$ cat config.mk
export PLATFORM = asap7
export DESIGN_NAME = window_burst_scheduler
export DESIGN_NICKNAME = d
export VERILOG_FILES = /design/src/rtl/window_burst_scheduler.sv
export SDC_FILE = /design/constraint.sdc
export NUM_CORES = 1
export LEC_CHECK = 0
export ABC_CLOCK_PERIOD_IN_PS = 230
export BUFFER_PORTS_ARGS = -buffer_cell BUFx3_ASAP7_75t_R
export CELL_PAD_IN_SITES_DETAIL_PLACEMENT = 0
export CELL_PAD_IN_SITES_GLOBAL_PLACEMENT = 1
export CORE_ASPECT_RATIO = 1.5
export CORE_MARGIN = 1.5
export CORE_UTILIZATION = 40
export CORNER = BC
export DETAILED_ROUTE_END_ITERATION = 16
export GPL_TIMING_DRIVEN = 0
export PLACE_DENSITY = 0.81
export SLEW_MARGIN = 20
export SYNTH_ARGS = -nofsm -noshare
export SYNTH_HDL_FRONTEND = slang
export SYNTH_SLANG_ARGS = --single-unit
$ cat constraint.sdc
# times in ps, capacitances in fF
create_clock -name clk -period 230 [get_ports clk]
set_input_delay 46 -clock clk [delete_from_list [all_inputs] [get_ports clk]]
set_output_delay 46 -clock clk [all_outputs]
set_load 2 [all_outputs]
$ cat src/rtl/window_burst_scheduler.sv
// Issues whole-image read bursts from the sample FIFO to the windower; fifo_rd one cycle after start, win_vld READ_LAT later.
// No backpressure inside a burst: a burst starts only with a full image buffered and a free downstream slot.
module window_burst_scheduler #(
    parameter int LOG2_IMG_SIZE   = 10,
    parameter int LOG2_FIFO_DEPTH = 12,
    parameter int READ_LAT        = 1,
    parameter int MAX_CREDITS     = 2
) (
    input  logic                     clk,
    input  logic                     rst,
    input  logic                     enable,
    input  logic [LOG2_FIFO_DEPTH:0] fifo_count,
    output logic                     fifo_rd,
    input  logic                     img_done,
    output logic                     win_vld,
    output logic                     sof,
    output logic                     eof,
    output logic [2:0]               credits,
    output logic                     busy,
    output logic                     credit_err,
    output logic [15:0]              img_issued
);
    localparam int unsigned IMG = 1 << LOG2_IMG_SIZE;
    localparam logic [LOG2_FIFO_DEPTH:0] IMG_CNT    = (LOG2_FIFO_DEPTH+1)'(IMG);
    localparam logic [LOG2_FIFO_DEPTH:0] IMG_CNT_P1 = (LOG2_FIFO_DEPTH+1)'(IMG + 1);
    localparam logic [LOG2_IMG_SIZE-1:0] LAST_BEAT  = '1;
    localparam logic [2:0]               MAX_CR     = 3'(MAX_CREDITS);

    typedef enum logic {IDLE, BURST} state_t;

    state_t                   state;
    logic [LOG2_IMG_SIZE-1:0] cntr;
    logic [LOG2_IMG_SIZE-1:0] cntr_inc;
    logic                     rd_first;
    logic                     rd_last;
    logic                     last_beat;
    logic                     start;
    logic                     pipe_any;

    // On the last beat the count still includes this cycle's pop, hence IMG+1.
    always_comb begin
        cntr_inc  = cntr + 1'b1;
        last_beat = (state == BURST) && (cntr == LAST_BEAT);
        start     = 1'b0;
        if (enable && credits != 3'd0) begin
            if (state == IDLE)
                start = fifo_count >= IMG_CNT;
            else if (last_beat)
                start = fifo_count >= IMG_CNT_P1;
        end
    end

    always_ff @(posedge clk or negedge rst) begin
        if (!rst) begin
            state      <= IDLE;
            cntr       <= '0;
            fifo_rd    <= 1'b0;
            rd_first   <= 1'b0;
            rd_last    <= 1'b0;
            credits    <= MAX_CR;
            credit_err <= 1'b0;
            img_issued <= '0;
        end else begin
            if (start) begin
                state      <= BURST;
                fifo_rd    <= 1'b1;
                cntr       <= '0;
                rd_first   <= 1'b1;
                rd_last    <= 1'b0;
                img_issued <= img_issued + 16'd1;
            end else if (state == BURST && !last_beat) begin
                cntr     <= cntr_inc;
                rd_first <= 1'b0;
                rd_last  <= (cntr_inc == LAST_BEAT);
            end else begin
                state    <= IDLE;
                fifo_rd  <= 1'b0;
                cntr     <= '0;
                rd_first <= 1'b0;
                rd_last  <= 1'b0;
            end

            // A start and a returned image in the same cycle cancel out.
            if (start && !img_done)
                credits <= credits - 3'd1;
            else if (!start && img_done && credits != MAX_CR)
                credits <= credits + 3'd1;

            if (img_done && credits == MAX_CR)
                credit_err <= 1'b1;
        end
    end

    generate
        if (READ_LAT == 0) begin : g_nolat
            assign win_vld  = fifo_rd;
            assign sof      = rd_first;
            assign eof      = rd_last;
            assign pipe_any = 1'b0;
        end else begin : g_lat
            logic [2:0] stage [READ_LAT];

            always_ff @(posedge clk or negedge rst) begin
                if (!rst) begin
                    for (int i = 0; i < READ_LAT; i++)
                        stage[i] <= '0;
                end else begin
                    stage[0] <= {fifo_rd, rd_first, rd_last};
                    for (int i = 1; i < READ_LAT; i++)
                        stage[i] <= stage[i-1];
                end
            end

            assign {win_vld, sof, eof} = stage[READ_LAT-1];

            always_comb begin
                pipe_any = 1'b0;
                for (int i = 0; i < READ_LAT; i++)
                    pipe_any = pipe_any | stage[i][2];
            end
        end
    endgenerate

    assign busy = (state == BURST) || pipe_any;

endmodule

==> results of run 1 <==
## power by group through the flow
stage	clock network (µW)	registers (µW)	logic, µW
after floorplan	0	226	86.0
after CTS	188	224	134
after global routing	195	225	140
final	186	224	132
after global placement	0	229	133
after detailed placement	0	229	134
## worst max-delay path: stages, from the launching register on
cell,delay [ps]
DFFASRHQNx1,46
OR4x1,31
BUFx6f,15
OA31x2,21
OR3x2,36
BUFx6f,18
OR3x1,23
XNOR2x2,22
## layout by cell type, fill, tap and decap left out
cell type / count
BUFx3: 54
DFFASRHQNx1: 36
TIEHIx1: 36
INVx1: 29
OR4x1: 12
OR3x1: 12
XNOR2x2: 9
XNOR2x1: 8
BUFx2: 7
AND3x1: 7
NAND2x1: 7
AND2x2: 6
OAI21x1: 5
OR5x1: 4
BUFx6f: 3
OR2x2: 3
NOR3x1: 3
OR3x2: 2
XOR2x2: 2
OR3x4: 2
NOR2x1: 2
OAI22x1: 2
BUFx12: 2
INVx2: 1
OA31x2: 1
INVx3: 1
OR2x4: 1
AO21x1: 1
AND4x1: 1
OA211x2: 1
AO221x2: 1
BUFx8: 1
## metal layers
layer / GRT usage, % / up-vias / wire, µm
M3: 10.4 / 76 / 243
M4: 2.22 / 32 / 36
M1: - / 680 / -
M2: 8.47 / 951 / 147
M5: 2.90 / 0 / 37
M6: 0 / 0 / 0
M7: 0 / - / 0
## Yosys cell counts, types with 3 or more instances
cell / number / share of area (%)
OR3x1: 12 / 4.0
INVx1: 29 / 4.8
XNOR2x1: 8 / 5.3
OR4x1: 12 / 4.7
AND2x2: 6 / 2.0
DFFASRHQNx1: 36 / 52
XNOR2x2: 9 / 5.5
OR5x1: 4 / 1.8
OAI21x1: 5 / 2.2
OR2x2: 3 / 1.0
AND3x1: 7 / 2.3
NOR3x1: 3 / 1.8
NAND2x1: 7 / 2.3
## final timing paths
path	to	from	depth (start not counted)
worst max-delay path	img_issued[6]	cntr[3]	7
worst min-delay path	cntr[5]	rst	1
worst max register to register	img_issued[6]	cntr[3]	7
worst min register to register	g_lat.stage[1]	rd_first	1
max in group asynchronous	credits[1]	rst	1
min in group clk	state	enable	4
## registers in the layout, indices dropped and copies added (netlist names)
| name | count |
|---|---|
| rd_first | 1 |
| credit_err | 1 |
| cntr | 10 |
| rd_last | 1 |
| g_lat.stage | 3 |
| state | 1 |
| credits | 3 |
| img_issued | 16 |
## stage by stage
stage	hold WS [ps]	power (µW)	setup slack [ps]	utilization (%)
2_1_floorplan	20.2	312	1.13	-
3_3_place_gp	31.1	363	-12.5	52.2
3_5_place_dp	31.3	363	-12.4	52.2
4_1_cts	15.0	546	1.14	55.0
5_1_grt	14.1	560	-2.57	55.8
6_report	14.4	542	3.60	55.8
## kinds of logic after synthesis
| group | after synthesis |
|---|---|
| AND/OR/NAND/NOR | 62 |
| buffers and inverters | 35 |
| flip-flops | 36 |
| AO/OA/AOI/OAI | 11 |
| XOR/XNOR | 19 |
| other | 1 |
## final cells by class
| type | instances | area (µm²) | share of cell area [%] |
|---|---|---|---|
| Clock buffer | 8 | 1.01 | 2.81 |
| Tie cell | 36 | 1.57 | 4.40 |
| Tap cell | 72 | 2.10 | 5.87 |
| Buffer | 4 | 0.437 | 1.22 |
| Sequential cell | 36 | 13.6 | 38.2 |
| Inverter | 31 | 1.40 | 3.92 |
| Timing Repair Buffer | 55 | 4.87 | 13.6 |
| Multi-Input combinational cell | 92 | 10.7 | 30.0 |
## repair_timing
item | in CTS | in global routing
pin swaps | 2 | 4
endpoints found under the hold margin | 0 | 0
gates cloned | 1 | 0
setup buffers | 7 | 6
setup endpoints to repair | 16 | 13
gates resized for setup | 1 | 1
==> impl_metrics.json, run 1 <==
{
  "cp.arrival_ps": 253,
  "hold_class": "input port to async pin",
  "n_antenna_cell": 0,
  "p_sw_share_pct": 30.0,
  "synth_adder_area_share_pct": 0,
  "postRouteAntennaNets": 0,
  "grt_max_degree": 37,
  "clk_latency_ps": 38,
  "synth.avg_cell_area_um2": 0.160,
  "die-area_um2": 124,
  "p_sw_uw": 162,
  "place_area_um2": 33.4,
  "yosysSeqAreaShare_pct": 52.0,
  "io_buffers": 41,
  "drcViolationCount": 0,
  "htreeDepth": 2,
  "p_clk_share_pct": 34.2,
  "fin_setup_tns_ps": 0,
  "cts_sinks": 36,
  "grt_util_all_layers_pct": 4.90,
  "cts_max_path_buffers": 2,
  "synth_comb_area_leader": "simple AND/OR/NAND/NOR gates",
  "synth_ff_type": "DFFASRHQNx1",
  "fmax_ghz": 4.42,
  "p_int_uw": 379,
  "seqPwrFrac_pct": 41.3,
  "io_pins": 42,
  "min_period_ps": 226,
  "die_h_um": 12.9,
  "grt_pass1_wl_um": 761,
  "placed_cells": 312,
  "skew_ps": 3.26,
  "place_hpwl_um": 349,
  "syn_inst": 164,
  "fin_area_um2": 35.8,
  "powerDensity_mw_per_mm2": 15200,
  "clkTransAtPathRegs_ps": 23,
  "clockRootBuffer": "BUFx2",
  "fillers": 349,
  "critPathLaunchType": "register",
  "finalNonFillerCells": 334,
  "synthSimpleGateAreaFrac_pct": 23.2,
  "drtPass1Iterations": 2,
  "slew_headroom_pct": 74.2,
  "ys_types": 28,
  "finalSetupViolCount": 0,
  "synth_xor_area_share_pct": 12.1,
  "grt_pass1_vias": 1705,
  "pwr-share-comb_pct": 24.4,
  "via_per_inst": 5.21,
  "grt_setup_unrepaired": "yes",
  "cp-end-kind": "register",
  "cts_hold_buf": 0,
  "syn_area_um2": 26.2,
  "drtIter0Drc": 23,
  "yosys_register_bits": 36,
  "globalplace.congestion": 0.502,
  "synth-async-reset-ratio_pct": 100,
  "chipWidth_um": 9.61,
  "synth_compound_area_share_pct": 5.56,
  "wire_per_inst_um": 1.39,
  "drive_above_1_share_pct": 37.0,
  "overflow": 0,
  "fp.coreArea_um2": 64.0,
  "num-nets-final": 278,
  "syn2layout_area_growth_pct": 36.3,
  "cap_violations": 0,
  "peakVddDrop_mv": 3.84,
  "rrSetupSlack_ps": 4,
  "slew_viol_final": 0,
  "cts_buffers": 5,
  "wl_um": 464,
  "crit_type": "register to register",
  "worst_pin_slew_ps": 82.5,
  "hold_violations": 0,
  "cts_tree": "built",
  "status": "completed",
  "yosysWarnings": 1,
  "initial_core_util_pct": 41.0,
  "power_leakage_uw": 0.0199,
  "fin_crit_sh_pct": 98.4,
  "num_vias": 1739,
  "crit_required_ps": 256,
  "rows": 36,
  "path_max_fanout": 7
}
Note: power is estimated with default switching activity, not from simulation.
==> run 2: changes to the inputs <==
--- a/config.mk
+++ b/config.mk
@@ -5,17 +5,18 @@
 export SDC_FILE = /design/constraint.sdc
 export NUM_CORES = 1
 export LEC_CHECK = 0
+export ABC_AREA = 1
 export ABC_CLOCK_PERIOD_IN_PS = 230
 export BUFFER_PORTS_ARGS = -buffer_cell BUFx3_ASAP7_75t_R
 export CELL_PAD_IN_SITES_DETAIL_PLACEMENT = 0
 export CELL_PAD_IN_SITES_GLOBAL_PLACEMENT = 1
 export CORE_ASPECT_RATIO = 1.5
 export CORE_MARGIN = 1.5
-export CORE_UTILIZATION = 40
+export CORE_UTILIZATION = 41
 export CORNER = BC
 export DETAILED_ROUTE_END_ITERATION = 16
 export GPL_TIMING_DRIVEN = 0
-export PLACE_DENSITY = 0.81
+export PLACE_DENSITY = 0.82
 export SLEW_MARGIN = 20
 export SYNTH_ARGS = -nofsm -noshare
 export SYNTH_HDL_FRONTEND = slang
==> run 2 against run 1 <==
  * Worst setup slack gained 5.5 ps
  * Routed wire length up 13%
  * Die area is 11% higher
  * Synthesized cell count rose by 36%
  * Area after synthesis up 19%
  * Clock power fell by 27%
  * Register-to-register slack gained 6 ps
  * Power is 12% lower
  * Clock skew grew 0.15 ps
  * Combinational power up 5%
  * Final area increased by 12%
==> impl_metrics.json, run 2 <==
{
  "status": "completed",
  "reg_top3": "img_issued: 16 flops, cntr: 10 flops",
  "cts_max_path_buffers": 2,
  "critical-path-slowest-cell": "DFFASRHQNx1",
  "synth_ff_type": "DFFASRHQNx1",
  "yosysMostFrequentCell": "INVx1",
  "final_common_cell": "BUFx3",
  "path_buf_inv": 2,
  "rows": 39,
  "n_antenna_cell": 0,
  "r2r-end": "img_issued[5]",
  "htreeDepth": 2,
  "synth.avg_cell_area_um2": 0.140,
  "initial_core_util_pct": 41.8,
  "yosysWarnings": 1,
  "synth-async-reset-ratio_pct": 100,
  "overflow": 0,
  "cts_buffers": 5,
  "regArea_um2": 13.6,
  "pre_cts_ws_ps": 1.06,
  "rrSetupSlack_ps": 9,
  "critPathLaunchType": "register",
  "crit_chain": "NOR2x2 > NAND2x2 > NOR3x1 > OAI21x1 > NOR2x2 > BUFx6f > BUFx12f > NOR2x1 > AO21x1",
  "chipWidth_um": 10.1,
  "synth.area.top_cells": "DFFASRHQNx1 44%, NOR2x1 8.1%, NAND2x1 7.0%, INVx1 6.0%, XOR2x2 5.7%",
  "fin_util_pct": 53.8,
  "postRouteAntennaNets": 0,
  "grt_pass1_vias": 1964,
  "skew_ps": 3.41,
  "grt_setup_unrepaired": "no",
  "path_max_fanout": 10,
  "drcViolationCount": 0,
  "synth_top_cell_by_area": "DFFASRHQNx1",
  "cts_tree": "built",
  "cts_resized": 0,
  "finalSetupViolCount": 0,
  "finalNonFillerCells": 394,
  "ys_types": 25,
  "crit_family": "simple AND/OR/NAND/NOR gates",
  "hold_class": "input port to async pin",
  "slew_headroom_pct": 68.0,
  "synth_common_cells": "43 x INVx1, 36 x DFFASRHQNx1, 29 x NOR2x1",
  "wl_um": 522,
  "peakVddDrop_mv": 4.71,
  "crit_top_cell": "NOR2x2",
  "hold_violations": 0,
  "wl_m4_um": 44,
  "fin_setup_tns_ps": 0,
  "crit_required_ps": 256,
  "num-nets-final": 332,
  "fin_ws_ps": 9.14,
  "worst_pin_slew_ps": 102,
  "placed_cells": 377,
  "fin_crit_sh_pct": 96.0,
  "fmax_ghz": 4.53,
  "via_per_inst": 5.12,
  "clk_latency_ps": 38,
  "io_buffers": 41,
  "die_h_um": 13.7,
  "fp.coreArea_um2": 74.5,
  "powerDensity_mw_per_mm2": 11900,
  "power_leakage_uw": 0.0241,
  "yosys_register_bits": 36,
  "fillers": 411,
  "synth.top_cell.area_share_pct": 43.8,
  "syn_area_um2": 31.1,
  "cp-end-kind": "register",
  "place_hpwl_um": 411,
  "globalplace.congestion": 0.513,
  "grt_util_all_layers_pct": 4.96,
  "cap_violations": 0,
  "clkTransAtPathRegs_ps": 23,
  "m2_length_um": 182,
  "drtIter0Drc": 18,
  "die-area_um2": 138,
  "syn2layout_area_growth_pct": 28.9,
  "slew_viol_final": 0,
  "drive_above_1_share_pct": 31.6,
  "final_cell_mix": "48 x BUFx3, 43 x INVx1, 36 x DFFASRHQNx1, 36 x TIEHIx1, 29 x NOR2x1",
  "syn_inst": 223,
  "timing.rr.start": "cntr[0]",
  "cp.arrival_ps": 247,
  "multiInputGateArea_um2": 14.9,
  "max_stage_delay_ps": 57,
  "crit_type": "register to register",
  "clockRootBuffer": "BUFx2",
  "grt_pass1_wl_um": 867,
  "largest_register_ffs": 16,
  "cts_sinks": 36,
  "wire_per_inst_um": 1.32,
  "min_period_ps": 221,
  "cts_hold_buf": 0,
  "num_vias": 2017,
  "drtPass1Iterations": 3,
  "wl_m3_um": 275,
  "regMostFlops": "img_issued",
  "r2r_cells": 9,
  "io_pins": 42,
  "hold_ws_ps": 6.42,
  "grt_max_degree": 37,
  "yosysSeqAreaShare_pct": 43.8
}
run 2: layout make-up:
cell class / instances / area share [%]
Clock buffer: 8 / 1.71
Sequential cell: 36 / 34.0
Tap cell: 78 / 5.67
Timing Repair Buffer: 50 / 11.2
Tie cell: 36 / 3.93
Inverter: 46 / 5.23
Buffer: 2 / 1.02
Multi-Input combinational cell: 138 / 37.2
run 2: per-stage QoR:
stage / total power (µW) / area [µm²]
after CTS: 481 / 39.5
after global routing: 496 / 40.1
after floorplan: 306 / 32.7
after global placement: 347 / 38.5
after detailed placement: 348 / 38.5
final: 476 / 40.1
run 2: worst max path at each step:
| stage | startpoint | endpoint | slack, ps | cells after the start |
|---|---|---|---|---|
| final | cntr[0] | img_issued[5] | 9 | 9 |
| after global routing | cntr[0] | img_issued[5] | 0.6 | 9 |
| after CTS | cntr[0] | credits[0] | 4 | 9 |
| after detailed placement | cntr[0] | img_issued[4] | 1 | 8 |
| after global placement | cntr[0] | img_issued[4] | 3 | 8 |
| after floorplan | cntr[0] | img_issued[4] | 17 | 8 |
run 2: cell families after synthesis:
family	synth area share, %
XOR/XNOR	7.87
AND/OR/NAND/NOR	31.5
other	0.141
flip-flops	43.8
AO/OA/AOI/OAI	8.57
buffers and inverters	8.06
run 2: worst reg2reg max path, stage by stage (launching register included):
cell	delay, ps
DFFASRHQNx1	57
NOR2x2	19
NAND2x2	21
NOR3x1	18
OAI21x1	19
NOR2x2	21
BUFx6f	20
BUFx12f	14
NOR2x1	8
AO21x1	12
run 2: where the power goes:
group	total (µW)	switching [µW]	internal, µW
Combinational	139	80.8	57.8
Sequential	203	13.1	190
Clock	135	74.9	59.7
run 2: repair_timing:
action / CTS / global route
setup buffers: 2 / 7
endpoints found under the setup margin: 1 / 7
pin swaps: 0 / 2
hold endpoints to repair: 0 / 0
run 2: metal layers:
layer	global-route usage (%)	vias to the layer above	part of all wire, %
M1	-	816	-
M2	9.34	1103	35
M3	10.7	81	53
M4	2.08	17	8.4
M5	2.07	0	3.6
M6	0	0	0
M7	0	-	0
==> run 3: changes to the inputs <==
--- a/config.mk
+++ b/config.mk
@@ -12,11 +12,12 @@
 export CELL_PAD_IN_SITES_GLOBAL_PLACEMENT = 1
 export CORE_ASPECT_RATIO = 1.5
 export CORE_MARGIN = 1.5
-export CORE_UTILIZATION = 41
+export CORE_UTILIZATION = 42
 export CORNER = BC
+export CTS_BUF_LIST = BUFx8_ASAP7_75t_R
 export DETAILED_ROUTE_END_ITERATION = 16
-export GPL_TIMING_DRIVEN = 0
-export PLACE_DENSITY = 0.82
+export GPL_TIMING_DRIVEN = 1
+export PLACE_DENSITY = 0.84
 export SLEW_MARGIN = 20
 export SYNTH_ARGS = -nofsm -noshare
 export SYNTH_HDL_FRONTEND = slang
==> run 3 against run 2 <==
  * Routed wire length is 0.77% lower
  * Critical path type unchanged
  * Clock power increased by 33%
  * Largest cell class unchanged
  * Global-route usage is essentially flat
  * Final area decreased by 0.73%
==> impl_metrics.json, run 3 (synthesis results as in run 2) <==
{
  "grt_max_degree": 37,
  "seqPwrFrac_pct": 38.2,
  "final_common_cell": "BUFx3",
  "n_antenna_cell": 0,
  "crit_type": "register to register",
  "crit_required_ps": 252,
  "reg_top3": "img_issued: 16 flops, cntr: 10 flops",
  "wl_m3_um": 274,
  "drive_above_1_share_pct": 30.7,
  "grt_setup_unrepaired": "no",
  "fp.coreArea_um2": 71.5,
  "grt_use_m4_pct": 2.53,
  "drtIter0Drc": 37,
  "regMostFlops": "img_issued",
  "io_buffers": 41,
  "wire_per_inst_um": 1.33,
  "grt_most_used_layer": "M3",
  "path_max_fanout": 10,
  "postRouteAntennaNets": 0,
  "cts_sinks": 36,
  "skew_ps": 1.45,
  "largest_register_ffs": 16,
  "cts_tree": "built",
  "slew_headroom_pct": 73.0,
  "grt_util_all_layers_pct": 4.99,
  "r2r-end": "credits[0]",
  "hold_violations": 0,
  "final_cell_mix": "50 x BUFx3, 44 x INVx1, 36 x DFFASRHQNx1, 36 x TIEHIx1, 29 x NOR2x1",
  "clk_latency_ps": 36,
  "fmax_ghz": 4.57,
  "via_per_inst": 5.03,
  "cts_buffers": 5,
  "crit_start": "cntr[1]",
  "fin_util_pct": 55.7,
  "clockRootBuffer": "BUFx8",
  "overflow": 0,
  "num-nets-final": 330,
  "chipWidth_um": 10.0,
  "r2r_cells": 9,
  "rrSetupSlack_ps": 11,
  "critPathLaunchType": "register",
  "powerDensity_mw_per_mm2": 13200,
  "power_leakage_uw": 0.0233,
  "timing.rr.start": "cntr[1]",
  "clkTransAtPathRegs_ps": 10,
  "grt_pass1_vias": 2010,
  "cp-end-kind": "register",
  "finalSetupViolCount": 0,
  "status": "completed",
  "grt_pass1_wl_um": 857,
  "pwr-share-comb_pct": 27.8,
  "htreeDepth": 2,
  "hold_class": "input port to async pin",
  "wl_um": 518,
  "p_sw_uw": 173,
  "initial_core_util_pct": 43.6,
  "m2_usage_pct": 8.57,
  "p_clk_share_pct": 33.9,
  "globalplace.congestion": 0.536,
  "syn2layout_area_growth_pct": 27.9,
  "drtPass1Iterations": 2,
  "cts_max_path_buffers": 2,
  "gr-usage-m3_pct": 11.1,
  "io_pins": 42,
  "peakVddDrop_mv": 5.65,
  "drcViolationCount": 0,
  "fin_setup_tns_ps": 0,
  "p_sw_share_pct": 32.7,
  "wl_m4_um": 40,
  "fin_crit_sh_pct": 95.1,
  "num_vias": 1955,
  "m2_length_um": 182,
  "slew_viol_final": 0,
  "worst_pin_slew_ps": 86.5,
  "p_int_uw": 355,
  "cts_hold_buf": 0,
  "min_period_ps": 219,
  "die_h_um": 13.5,
  "cp.arrival_ps": 241,
  "place_hpwl_um": 424,
  "die-area_um2": 136,
  "cts_resized": 0,
  "cp-endpoint": "credits[0]",
  "cts_setup_buffers": 0,
  "rows": 38,
  "cap_violations": 0
}
[run 3: cell count changes in the layout (fill, tap and decap cells not counted)]
cell,previous run,this run
BUFx12f,1,0
BUFx3,48,50
BUFx2,7,0
INVx1,43,44
BUFx6f,3,0
INVx2,2,3
BUFx8,1,5
[run 3: worst max-delay path, stage by stage, from the launching register on]
cell	delay (ps)
DFFASRHQNx1	52
NOR2x2	18
NAND2x2	21
NOR3x1	17
OAI21x1	19
NOR2x2	24
BUFx3	22
NAND2x2	9
NAND2x1	11
XOR2x1	10
[run 3: final cells by class]
type | instances | area, µm²
clock buffers | 5 | 0.875
clock inverters | 2 | 0.102
fillers | 406 | 31.7
inverters | 46 | 2.10
multi-input cells | 138 | 14.9
flip-flops and latches | 36 | 13.6
well taps | 76 | 2.22
tie cells | 36 | 1.57
repair buffers | 50 | 4.37
[run 3: how the worst min path moves through the flow]
stage / end / slack, ps / startpoint
after global placement: g_lat.stage[0] / 31 / rd_last
after detailed placement: g_lat.stage[0] / 32 / rd_last
after global routing: credits[2] / 21 / rst
after floorplan: credits[1] / 20 / rst
after CTS: cntr[5] / 21 / rst
final: cntr[5] / 20 / rst
[run 3: power by group through the flow]
stage | combinational, µW | sequential, µW | clock (µW)
detailed placement | 148 | 206 | 0
floorplan | 99.1 | 207 | 0
finish | 147 | 202 | 179
global placement | 148 | 205 | 0
global route | 156 | 203 | 189
CTS | 148 | 202 | 183
[run 3: metal layers]
metal  up-vias  share of wire, %
M5           0               3.9
M7           -                 0
M1         813                 -
M4          18               7.7
M6           0                 0
M2        1057                35
M3          67                53
[run 3: metrics by stage]
step | hold WS (ps) | setup WS, ps | cell area [µm²] | total power [µW] | instances
final | 19.8 | 11.3 | 39.8 | 528 | 389
after CTS | 21.4 | 4.77 | 39.5 | 533 | 385
after global placement | 31.5 | 9.92 | 38.5 | 353 | 378
after global routing | 20.8 | 0.742 | 39.8 | 549 | 389
after detailed placement | 31.7 | 6.38 | 38.5 | 354 | 378
after floorplan | 20.2 | 17.2 | 32.7 | 306 | 258
